==> src/rtl/image_loader.sv <==
// rtl/image_loader.sv - streaming pixel loader that binarises a raster frame into a packed image
//
// Accepts one grayscale pixel per beat in raster order and thresholds it.
// The result is written into a packed N-bit image, where N = IMG_DIM*IMG_DIM.
// The image is held stable until the consumer acknowledges it.
//
// Optional feature macro: IMAGE_LOADER_STATS_EN adds frame_cnt / err_cnt.
//
// Ports:
//   clk          rising-edge clock
//   rst          asynchronous active-low reset
//   pix_data     grayscale pixel, raster order
//   pix_valid    pix_data/pix_last valid this cycle
//   pix_last     final pixel of a frame
//   pix_ready    loader accepts a beat this cycle (LOAD state)
//   image_out    packed binary image, pixel k = row*IMG_DIM+col at bit k
//   image_valid  image_out holds a complete frame (HOLD state)
//   image_ack    consumer has latched image_out; frees the buffer
//   frame_err    one-cycle pulse on a framing error
//   frame_cnt    (stats) completed frames, saturating
//   err_cnt      (stats) framing errors, saturating
module image_loader #(
  parameter int IMG_DIM   = 28,
  parameter int PIX_W     = 8,
  parameter int THRESHOLD = 128
) (
  input  logic                       clk,
  input  logic                       rst,
  input  logic [PIX_W-1:0]           pix_data,
  input  logic                       pix_valid,
  input  logic                       pix_last,
  output logic                       pix_ready,
  output logic [IMG_DIM*IMG_DIM-1:0] image_out,
  output logic                       image_valid,
  input  logic                       image_ack,
`ifdef IMAGE_LOADER_STATS_EN
  output logic                       frame_err,
  output logic [15:0]                frame_cnt,
  output logic [15:0]                err_cnt
`else
  output logic                       frame_err
`endif
);

  localparam int N  = IMG_DIM * IMG_DIM;
  localparam int CW = (N > 1) ? $clog2(N) : 1;
  localparam logic [PIX_W-1:0] THR      = PIX_W'(THRESHOLD);
  localparam logic [CW-1:0]    LAST_IDX = CW'(N - 1);

  typedef enum logic {LOAD, HOLD} state_t;

  state_t        state, state_nxt;
  logic [CW-1:0] cnt, cnt_nxt;
  logic          err_nxt;
  logic          accept;
  logic          at_end;

  // Handshake is a pure decode of the state register, independent of pix_valid.
  assign pix_ready   = (state == LOAD);
  assign image_valid = (state == HOLD);
  assign accept      = pix_valid && pix_ready;
  assign at_end      = (cnt == LAST_IDX);

  always_comb begin
    state_nxt = state;
    cnt_nxt   = cnt;
    err_nxt   = 1'b0;
    case (state)
      LOAD: begin
        if (accept) begin
          if (at_end) begin
            // The N-th pixel always completes the frame.
            // A missing pix_last is only flagged as an error.
            state_nxt = HOLD;
            cnt_nxt   = '0;
            err_nxt   = !pix_last;
          end else if (pix_last) begin
            // Short frame: drop it and restart at pixel 0.
            cnt_nxt = '0;
            err_nxt = 1'b1;
          end else begin
            cnt_nxt = cnt + CW'(1);
          end
        end
      end
      HOLD: begin
        if (image_ack) begin
          state_nxt = LOAD;
        end
      end
      default: state_nxt = LOAD;
    endcase
  end

  always_ff @(posedge clk or negedge rst) begin
    if (!rst) begin
      state     <= LOAD;
      cnt       <= '0;
      frame_err <= 1'b0;
      image_out <= '0;
    end else begin
      state     <= state_nxt;
      cnt       <= cnt_nxt;
      frame_err <= err_nxt;
      if (accept) begin
        image_out[cnt] <= (pix_data >= THR);
      end
    end
  end

`ifdef IMAGE_LOADER_STATS_EN
  always_ff @(posedge clk or negedge rst) begin
    if (!rst) begin
      frame_cnt <= '0;
      err_cnt   <= '0;
    end else begin
      if (state == LOAD && state_nxt == HOLD && frame_cnt != 16'hFFFF) begin
        frame_cnt <= frame_cnt + 16'd1;
      end
      if (frame_err && err_cnt != 16'hFFFF) begin
        err_cnt <= err_cnt + 16'd1;
      end
    end
  end
`endif

endmodule

==> config.mk <==
export PLATFORM = ihp-sg13g2
export DESIGN_NAME = image_loader
export DESIGN_NICKNAME = d
export VERILOG_FILES = /design/src/rtl/image_loader.sv
export SDC_FILE = /design/constraint.sdc
export NUM_CORES = 1
export LEC_CHECK = 0
export ABC_AREA = 1
export BUFFER_PORTS_ARGS = -buffer_cell sg13g2_buf_2
export CORE_ASPECT_RATIO = 1.2
export CORE_MARGIN = 22
export CORE_UTILIZATION = 59
export DETAILED_ROUTE_END_ITERATION = 8
export PLACE_DENSITY = 0.95
export SLEW_MARGIN = 25
export SYNTH_ARGS = -nofsm -noshare
export SYNTH_HDL_FRONTEND = slang
export SYNTH_SLANG_ARGS = --single-unit
==> constraint.sdc <==
create_clock -name clk -period 2.7 [get_ports clk]
set_input_delay 0.135 -clock clk [delete_from_list [all_inputs] [get_ports clk]]
set_output_delay 0.135 -clock clk [all_outputs]
set_load 0.02 [all_outputs]
==> results.sh, run 1 <==
export IMPL_outcome="finished, violations left"
export IMPL_violations="fanout limit"
export IMPL_ys_ff_latch=796
export IMPL_reg2reg_from="image_valid"
export IMPL_cts_made_buffers=117
export IMPL_yosysTopAreaCell="dfrbpq_1"
export IMPL_antenna_found_initial=0
export IMPL_hpwl_mm=149
export IMPL_critPathArrivalTime_ns=2.57
export IMPL_fin_tns_setup_ns=0
export IMPL_grt_ovfl_total=0
export IMPL_path_class="reg -> reg"
export IMPL_max_vdd_ir_drop_uv=9730
export IMPL_synth_area_top_cells="dfrbpq_1 62%, nand2_1 15%, o21ai_1 9.4%, nor2_1 3.1%, a21oi_1 2.0%"
export IMPL_hold_class="in -> async"
export IMPL_p_switching_w=0.00442
export IMPL_fmax_mhz=424
export IMPL_drv_fanout=1
export IMPL_syn_area_um2=62700
export IMPL_crit_chain="inv_8 -> nand2_2 -> inv_4 -> nand3_1 -> nor2_1 -> buf_1 -> buf_2 -> nand2_1 -> o21ai_1"
export IMPL_r2r_slack_ns=0.34
export IMPL_antenna_cells=0
export IMPL_wirelength_mm=221
export IMPL_period_minus_slack_ns=2.36
export IMPL_cts_max_level=4
export IMPL_die_w_um=342
export IMPL_clk_path_buf_depth=3
export IMPL_slew_viol_final=0
export IMPL_p_clk_share_pct=38.5
export IMPL_tapCellCount=0
export IMPL_grt_pass1_vias=32800
export IMPL_drt_initial_drc_count=4544
export IMPL_post_cts_setup_buffers=0
export IMPL_fin_util_pct=72.3
export IMPL_clock_latency_ns=0.37
export IMPL_holdBufCountCts=3
export IMPL_clk_pin_slew_ns=0.03
export IMPL_synth_cell_types=21
export IMPL_cts_root_buf="buf_16"
export IMPL_hold_viol=0
export IMPL_cts_resized=0
export IMPL_vias_per_cell=7.62
export IMPL_slowest_stage="nor2_1"
export IMPL_dr_wl_metal3_mm=91.8
export IMPL_post_route_period_util_pct=87.4
export IMPL_yosysTopAreaCellShare_pct=62.2
export IMPL_synth_common_cells="1287 x nand2_1, 796 x dfrbpq_1, 651 x o21ai_1"
export IMPL_syn_nets=3637
export IMPL_seqPwrFrac_pct=58.6
export IMPL_cp_max_fo=8
export IMPL_synthFlopType="dfrbpq_1"
export IMPL_cp_start_kind="flip-flop"
export IMPL_drc=0
export IMPL_postRouteAntennaNets=0
export IMPL_yosysWarnings=1
export IMPL_area_growth_syn_to_layout_pct=21.7
export IMPL_wl_metal4_mm=33.3
export IMPL_finalSetupViolations=0
export IMPL_yosysMostFrequentCell="nand2_1"
export IMPL_p_sw_share_pct=16.0
export IMPL_reg2regPathDepth=9
export IMPL_p_leak_nw=2520
export IMPL_cts_sinks=796
export IMPL_wl_per_cell_um=46.3
export IMPL_comb_power_share_pct=3.0
export IMPL_boundaryPins=800
export IMPL_crit_path_end_kind="flip-flop"
export IMPL_dr_pass1_iters=5
export IMPL_slowest_delay_ns=0.63
export IMPL_r2r_end="image_out[562]"
export IMPL_dp_cells=4636
export IMPL_ys_seq_area_share_pct=62.2
export IMPL_coreArea_um2=106000
export IMPL_grt_pass1_wl_mm=304
export IMPL_start_util_pct=59.4
export IMPL_p_int_w=0.0233
export IMPL_rsz0062_at_grt="false"
export IMPL_wl_metal2_mm=91.2
export IMPL_maxCapViolCount=0
export IMPL_finalNonFillerCells=4769
export IMPL_grt_max_degree=17
export IMPL_die_h_um=401
export IMPL_worst_pin_slew_ns=0.792
export IMPL_cts_tree="built"
export IMPL_vias=36300
export IMPL_finClkSkew_ns=0.0155
export IMPL_powerDensity_nw_per_um2=363
export IMPL_finish_instance_area_um2=76300
export IMPL_gp_congestion=0.668
export IMPL_track_usage_pct=20.2
export IMPL_placed_cell_area_um2=70400
export IMPL_dieArea_um2=137000
export IMPL_crit_required_ns=2.91
export IMPL_syn_inst=3624
export IMPL_numPortBuffers=792
export IMPL_num_rows=94
export IMPL_nNetsFinal=4771
export IMPL_syn_mean_instance_area_um2=17.3
export IMPL_max_slew_margin_pct=68.4
export IMPL_fillCellCount=3799
export IMPL_drive_gt1_share_pct=23.7
## worst max-delay path, delay by kind of cell (launching register included)
family,cells,cell delay (ns)
flops,1,0.23
buf+inv,4,0.60
compound gates,1,0.16
simple gates,4,1.21
## cell usage in the layout, fill, tap and decap left out, types with 28 or more instances in the layout
cell type / instances
buf_16: 129
inv_2: 28
inv_1: 39
nand2_1: 1287
dfrbpq_1: 796
nand2_2: 52
a21oi_1: 140
nor2_1: 267
nor2_2: 57
buf_1: 424
buf_2: 838
o21ai_1: 651
## how the worst max path moves through the flow
stage | cells past startpoint | to | slack, ns | start
2_1_floorplan | 10 | image_out[701] | 1.44 | image_valid
3_3_place_gp | 10 | image_out[626] | 0.56 | image_valid
3_5_place_dp | 9 | image_out[562] | 0.51 | image_valid
4_1_cts | 9 | image_out[562] | 0.39 | image_valid
5_1_grt | 9 | image_out[562] | 0.18 | image_valid
6_report | 9 | image_out[562] | 0.34 | image_valid
## routing by layer
layer	track usage (%)	up-vias	part of all wire (%)
Metal5	0.781	-	2.0
Metal4	5.14	353	15
Metal3	29.7	4164	42
Metal2	47.4	17200	41
Metal1	-	14600	-
## power by group through the flow
| stage | registers (W) | clock network (W) | logic [W] |
|---|---|---|---|
| finish | 0.0162 | 0.0106 | 0.000821 |
| global route | 0.0162 | 0.0109 | 0.000864 |
| CTS | 0.0162 | 0.0105 | 0.000797 |
| detailed placement | 0.0163 | 0 | 0.000755 |
| global placement | 0.0163 | 0 | 0.000730 |
| floorplan | 0.0164 | 0 | 0.000282 |
## metrics by stage
| step | total power, W | worst slack [ns] | hold WS, ns |
|---|---|---|---|
| after detailed placement | 0.0171 | 0.509 | 0.279 |
| final | 0.0277 | 0.341 | 0.227 |
| after floorplan | 0.0167 | 1.44 | 0.209 |
| after global routing | 0.0280 | 0.185 | 0.125 |
| after CTS | 0.0275 | 0.391 | 0.144 |
| after global placement | 0.0171 | 0.564 | 0.270 |
## cells by family (layout without fill, tap and decap cells)
family                 count (synthesis)  in the layout  share of synthesized area, %
DFF                                  796            796                          62.2
AOI/OAI and AO/OA                    792            792                          11.5
and+or+nand+nor                     1700           1700                          20.5
buffers and inverters                336           1481                          5.88
## final cells by class
class | count | area [um^2] | share of cell area, %
Sequential cell | 796 | 39000 | 51.1
Multi-Input combinational cell | 2492 | 20000 | 26.3
Timing Repair Buffer | 1273 | 10900 | 14.3
Clock buffer | 129 | 5850 | 7.67
Inverter | 78 | 550 | 0.720
Clock inverter | 1 | 10.9 | 0.0143
## flip-flops by register name, summed over array words and instances, names as in the netlist
name         count
image_out      784
cnt             10
frame_err        1
image_valid      1
No activity file was read; power rests on OpenSTA's default activity.
==> run 2: changes to the inputs <==
Settings changed: ABC_AREA 1 to not set, CTS_CLUSTER_SIZE set to 6.
==> run 2 against run 1 <==
  * Hold slack lost 0.029 ns
  * Highest routed layer unchanged
  * Sequential share of layout area shrank 2.6 points
  * The run still ends with fanout limit unresolved
  * Clock skew grew 0.0024 ns
==> results.sh, run 2 <==
export IMPL_syn_nets=2847
export IMPL_drive_gt1_share_pct=27.0
export IMPL_rsz0062_at_grt="false"
export IMPL_gp_congestion=0.673
export IMPL_grt_ovfl_total=0
export IMPL_fmax_mhz=415
export IMPL_syn_inst=2834
export IMPL_hpwl_mm=141
export IMPL_post_cts_setup_buffers=0
export IMPL_clk_path_buf_depth=4
export IMPL_cp_max_fo=8
export IMPL_yosysTopAreaCell="dfrbpq_1"
export IMPL_clk_pin_slew_ns=0.02
export IMPL_synthFlopType="dfrbpq_1"
export IMPL_crit_path_end_kind="flip-flop"
export IMPL_final_cell_mix="839 x buf_2, 796 x dfrbpq_1, 784 x mux2_1"
export IMPL_max_slew_margin_pct=59.5
export IMPL_cts_tree="built"
export IMPL_powerDensity_nw_per_um2=400
export IMPL_path_class="reg -> reg"
export IMPL_track_usage_pct=19.9
export IMPL_drt_initial_drc_count=4055
export IMPL_violations="fanout limit"
export IMPL_finClkSkew_ns=0.0178
export IMPL_clock_latency_ns=0.40
export IMPL_grt_pass1_wl_mm=305
export IMPL_num_rows=95
export IMPL_drv_fanout=1
export IMPL_outcome="finished, violations left"
export IMPL_tapCellCount=0
export IMPL_cp_start_kind="flip-flop"
export IMPL_p_leak_nw=2610
export IMPL_total_power_w=0.0322
export IMPL_ys_seq_area_share_pct=60.4
export IMPL_synth_area_top_cells="dfrbpq_1 60%, mux2_1 22%, nand2_1 7.6%, buf_4 2.0%, buf_8 1.5%"
export IMPL_synth_common_cells="796 x dfrbpq_1, 784 x mux2_1, 673 x nand2_1"
export IMPL_holdWs_ns=0.198
export IMPL_period_minus_slack_ns=2.41
export IMPL_cts_made_buffers=182
export IMPL_syn_mean_instance_area_um2=22.8
export IMPL_die_w_um=346
export IMPL_top_register="image_out"
export IMPL_hold_class="in -> reg"
export IMPL_postRouteAntennaNets=0
export IMPL_ys_ff_latch=796
export IMPL_finalSetupViolations=0
export IMPL_antenna_found_initial=0
export IMPL_fin_tns_setup_ns=0
export IMPL_crit_required_ns=2.97
export IMPL_cts_root_buf="buf_16"
export IMPL_die_h_um=406
export IMPL_post_route_period_util_pct=89.3
export IMPL_cp_common_cell="buf_1"
export IMPL_slowest_stage="nor3_1"
export IMPL_slew_viol_final=0
export IMPL_vias=31400
export IMPL_top_regs="image_out x784, cnt x10"
export IMPL_hold_viol=0
export IMPL_fillCellCount=3375
export IMPL_yosysMostFrequentCell="dfrbpq_1"
export IMPL_critPathArrivalTime_ns=2.68
export IMPL_grt_pass1_vias=29700
export IMPL_vias_per_cell=7.80
export IMPL_maxCapViolCount=0
export IMPL_cts_sinks=796
export IMPL_boundaryPins=800
export IMPL_max_vdd_ir_drop_uv=5350
export IMPL_crit_chain="buf_1 -> nand2b_1 -> nor3_1 -> buf_1 -> nand2_1 -> mux2_1"
export IMPL_final_common_cell="buf_2"
export IMPL_start_util_pct=59.7
export IMPL_coreArea_um2=108000
export IMPL_yosysWarnings=1
export IMPL_worst_pin_slew_ns=1.01
export IMPL_cts_max_level=5
export IMPL_yosysTopAreaCellShare_pct=60.4
export IMPL_wl_per_cell_um=55.3
export IMPL_numPortBuffers=792
export IMPL_drc=0
export IMPL_cts_resized=0
export IMPL_dieArea_um2=141000
export IMPL_nNetsFinal=4037
export IMPL_largest_register_ffs=784
export IMPL_wirelength_mm=223
export IMPL_slowest_delay_ns=0.88
export IMPL_grt_max_degree=17
export IMPL_dr_pass1_iters=5
export IMPL_area_growth_syn_to_layout_pct=24.7
export IMPL_syn_area_um2=64600
export IMPL_synth_cell_types=34
## run 2: cell families after synthesis
group           Yosys count  share of synthesized area (%)
xor+xnor                  4                         0.0899
buf+inv                 321                           6.05
compound gates           19                          0.289
flops                   796                           60.4
mux                     784                           22.0
simple gates            910                           11.2
## run 2: report_power, final
group | switching (W) | internal [W]
registers | 0.000126 | 0.0163
clock network | 0.00459 | 0.0101
logic | 0.000810 | 0.000325
total | 0.00553 | 0.0266
## run 2: through the flow
step / util, % / cells / cell area [um^2] / setup slack (ns)
floorplan: - / 2834 / 64600 / 1.47
global placement: 66.5 / 3837 / 71900 / 0.516
detailed placement: 66.5 / 3837 / 71900 / 0.479
CTS: 74.3 / 4027 / 80500 / 0.342
global route: 74.3 / 4028 / 80500 / 0.203
finish: 74.4 / 4030 / 80500 / 0.288
## run 2: worst max-delay path, delay by kind of cell (launching register included)
family | cells | cell delay (ns)
AND/OR/NAND/NOR | 3 | 1.38
flip-flops | 1 | 0.19
buffers and inverters | 2 | 0.50
multiplexers | 1 | 0.20
## run 2: path summary, 6_finish.rpt
check                          startpoint        endpoint  slack, ns  cells past startpoint
max                                cnt[5]  image_out[578]       0.29                      6
min                           pix_data[7]  image_out[134]       0.20                      3
max reg2reg                        cnt[5]  image_out[578]       0.29                      6
min reg2reg                image_out[284]  image_out[284]       0.31                      1
max in group asynchronous             rst   image_out[28]       1.03                      7
min in group asynchronous             rst  image_out[471]       0.44                      2
## run 2: cell type report
class / instances / area (um^2) / area share [%]
Sequential cell: 796 / 39000 / 48.4
Multi-Input combinational cell: 1717 / 21700 / 26.9
Timing Repair Buffer: 1322 / 11300 / 14.0
Clock buffer: 187 / 8480 / 10.5
Inverter: 5 / 32.7 / 0.0406
Antenna cell: 2 / 10.9 / 0.0135
Clock inverter: 1 / 7.26 / 0.00902
## run 2: repair_timing
| item | in CTS | in global routing |
|---|---|---|
| hold endpoints to repair | 2 | 1 |
| endpoints found under the setup margin | 0 | 0 |
| hold buffers | 2 | 1 |
## run 2: per-layer routing
metal | wire, um | vias up | track usage [%]
Metal5 | 3630 | - | 0.620
Metal4 | 24100 | 266 | 2.91
Metal3 | 100000 | 3124 | 31.5
Metal2 | 95200 | 15600 | 46.3
Metal1 | - | 12400 | -
==> run 3: changes to the inputs <==
Settings changed: CORE_MARGIN 22 to 17.
==> run 3 against run 2 <==
  * Register-to-register slack about the same
  * Largest power group unchanged
  * Critical endpoint is now image_out[255]
  * Critical path depth is the same
  * Total power down 0.27%
  * The run still ends with fanout limit unresolved
==> results.sh, run 3 (synthesized netlist as in run 2, its figures left out) <==
export IMPL_postRouteAntennaNets=0
export IMPL_crit_required_ns=2.95
export IMPL_max_vdd_ir_drop_uv=10100
export IMPL_p_sw_share_pct=16.9
export IMPL_die_h_um=396
export IMPL_powerDensity_nw_per_um2=398
export IMPL_gp_congestion=0.674
export IMPL_maxCapViolCount=0
export IMPL_clk_pin_slew_ns=0.02
export IMPL_top_regs="image_out x784, cnt x10"
export IMPL_critPathArrivalTime_ns=2.66
export IMPL_p_int_w=0.0267
export IMPL_seqPwrFrac_pct=51.0
export IMPL_cp_start_kind="flip-flop"
export IMPL_cts_root_buf="buf_16"
export IMPL_comb_power_share_pct=3.5
export IMPL_endpoint="image_out[255]"
export IMPL_reg2regPathDepth=6
export IMPL_finalSetupViolations=0
export IMPL_cts_sinks=796
export IMPL_vias_per_cell=7.71
export IMPL_p_clk_share_pct=45.5
export IMPL_drive_gt1_share_pct=26.7
export IMPL_dr_wl_metal3_mm=96.6
export IMPL_nNetsFinal=4046
export IMPL_crit_path_end_kind="flip-flop"
export IMPL_clk_path_buf_depth=4
export IMPL_area_growth_syn_to_layout_pct=24.7
export IMPL_wl_per_cell_um=53.6
export IMPL_final_common_cell="buf_2"
export IMPL_clock_latency_ns=0.45
export IMPL_max_slew_margin_pct=65.1
export IMPL_dieArea_um2=133000
export IMPL_cp_max_fo=8
export IMPL_reg2reg_from="cnt[0]"
export IMPL_multiInputGateArea_um2=21700
export IMPL_p_leak_nw=2610
export IMPL_p_switching_w=0.00543
export IMPL_drc=0
export IMPL_path_class="reg -> reg"
export IMPL_antenna_cells=0
export IMPL_outcome="finished, violations left"
export IMPL_period_minus_slack_ns=2.41
export IMPL_fin_util_pct=74.4
export IMPL_largest_register_ffs=784
export IMPL_boundaryPins=800
export IMPL_fin_tns_setup_ns=0
export IMPL_final_cell_mix="833 x buf_2, 796 x dfrbpq_1, 784 x mux2_1"
export IMPL_crit_start="cnt[0]"
export IMPL_slowest_delay_ns=0.70
export IMPL_tapCellCount=0
export IMPL_worst_pin_slew_ns=0.874
export IMPL_grt_pass1_vias=29300
export IMPL_coreArea_um2=108000
export IMPL_wl_metal4_mm=25.0
export IMPL_fmax_mhz=414
export IMPL_drv_fanout=1
export IMPL_top_register="image_out"
export IMPL_rsz0062_at_grt="false"
export IMPL_cts_tree="built"
export IMPL_grt_max_degree=17
export IMPL_finClkSkew_ns=0.0602
export IMPL_cts_max_level=5
export IMPL_numPortBuffers=792
export IMPL_hold_class="in -> reg"
export IMPL_post_route_period_util_pct=89.4
export IMPL_cp_common_cell="buf_1"
export IMPL_total_power_w=0.0321
export IMPL_antenna_found_initial=0
export IMPL_crit_chain="buf_1 -> nand3_1 -> nor3_2 -> buf_1 -> nand2_1 -> mux2_1"
export IMPL_hold_viol=0
export IMPL_vias=31100
export IMPL_grt_ovfl_total=0
export IMPL_r2r_end="image_out[255]"
export IMPL_die_w_um=336
export IMPL_track_usage_pct=19.8
export IMPL_hpwl_mm=136
export IMPL_violations="fanout limit"
export IMPL_seq_area_um2=39000
export IMPL_grt_pass1_wl_mm=291
export IMPL_slowest_stage="nor3_2"
export IMPL_cts_made_buffers=182
export IMPL_slew_viol_final=0
export IMPL_num_rows=95
export IMPL_wirelength_mm=217
export IMPL_start_util_pct=59.7
export IMPL_fillCellCount=3326
export IMPL_dr_pass1_iters=5
export IMPL_wl_metal2_mm=92.6
export IMPL_drt_initial_drc_count=3720
export IMPL_r2r_slack_ns=0.29
==> run 3: cell count changes in the layout (fill, tap and decap cells not counted), sizes merged <==
cell	change
antennanp	-2
buf	+8
dlygate4sd3	+1
==> run 3: worst min path at each step <==
stage,from,end,slack (ns),cells after the start
after global placement,image_out[35],image_out[35],0.31,1
after detailed placement,image_ack,image_valid,0.30,2
after CTS,pix_valid,frame_err,0.02,3
final,pix_data[7],image_out[171],0.25,3
after floorplan,image_ack,image_valid,0.21,1
after global routing,pix_data[7],image_out[688],0.10,4
==> run 3: timing repair <==
item                      CTS  global route
hold buffers                1             3
gates resized for setup     0             0
setup buffers               0             0
hold endpoints to repair    1            14
==> run 3: metal layers <==
| metal | up-vias | share of wire (%) | track usage, % |
|---|---|---|---|
| Metal3 | 3050 | 45 | 31.6 |
| Metal4 | 173 | 12 | 2.64 |
| Metal2 | 15500 | 43 | 45.8 |
| Metal5 | - | 1.1 | 0.517 |
| Metal1 | 12500 | - | - |
==> run 3: power by group through the flow <==
stage	clock network [W]	logic (W)	registers, W
after floorplan	0	0.000478	0.0165
after global placement	0	0.00100	0.0165
after detailed placement	0	0.00104	0.0165
after CTS	0.0143	0.00109	0.0164
after global routing	0.0149	0.00118	0.0164
final	0.0146	0.00113	0.0164
==> run 3: metrics by stage <==
stage               std cells  instance area [um^2]  hold slack [ns]  worst slack, ns
finish                   4037                 80500            0.250            0.287
global route             4037                 80500            0.101           0.0860
CTS                      4034                 80500           0.0187            0.424
detailed placement       3845                 72000            0.299            0.491
global placement         3845                 72000            0.308            0.554
floorplan                2834                 64600            0.209             1.47
==> run 3: critical path, delay by kind of cell, from the launching register on <==
family | cells | cell delay, ns
simple gates | 3 | 1.30
buf+inv | 2 | 0.52
flops | 1 | 0.22
mux | 1 | 0.19
==> run 3: final cells by class <==
class | count | share of cell area [%]
clock buffer | 187 | 10.5
clock inverter | 1 | 0.00901
inverter | 5 | 0.0405
multi-input combinational | 1717 | 26.9
sequential | 796 | 48.4
timing repair buffer | 1331 | 14.1
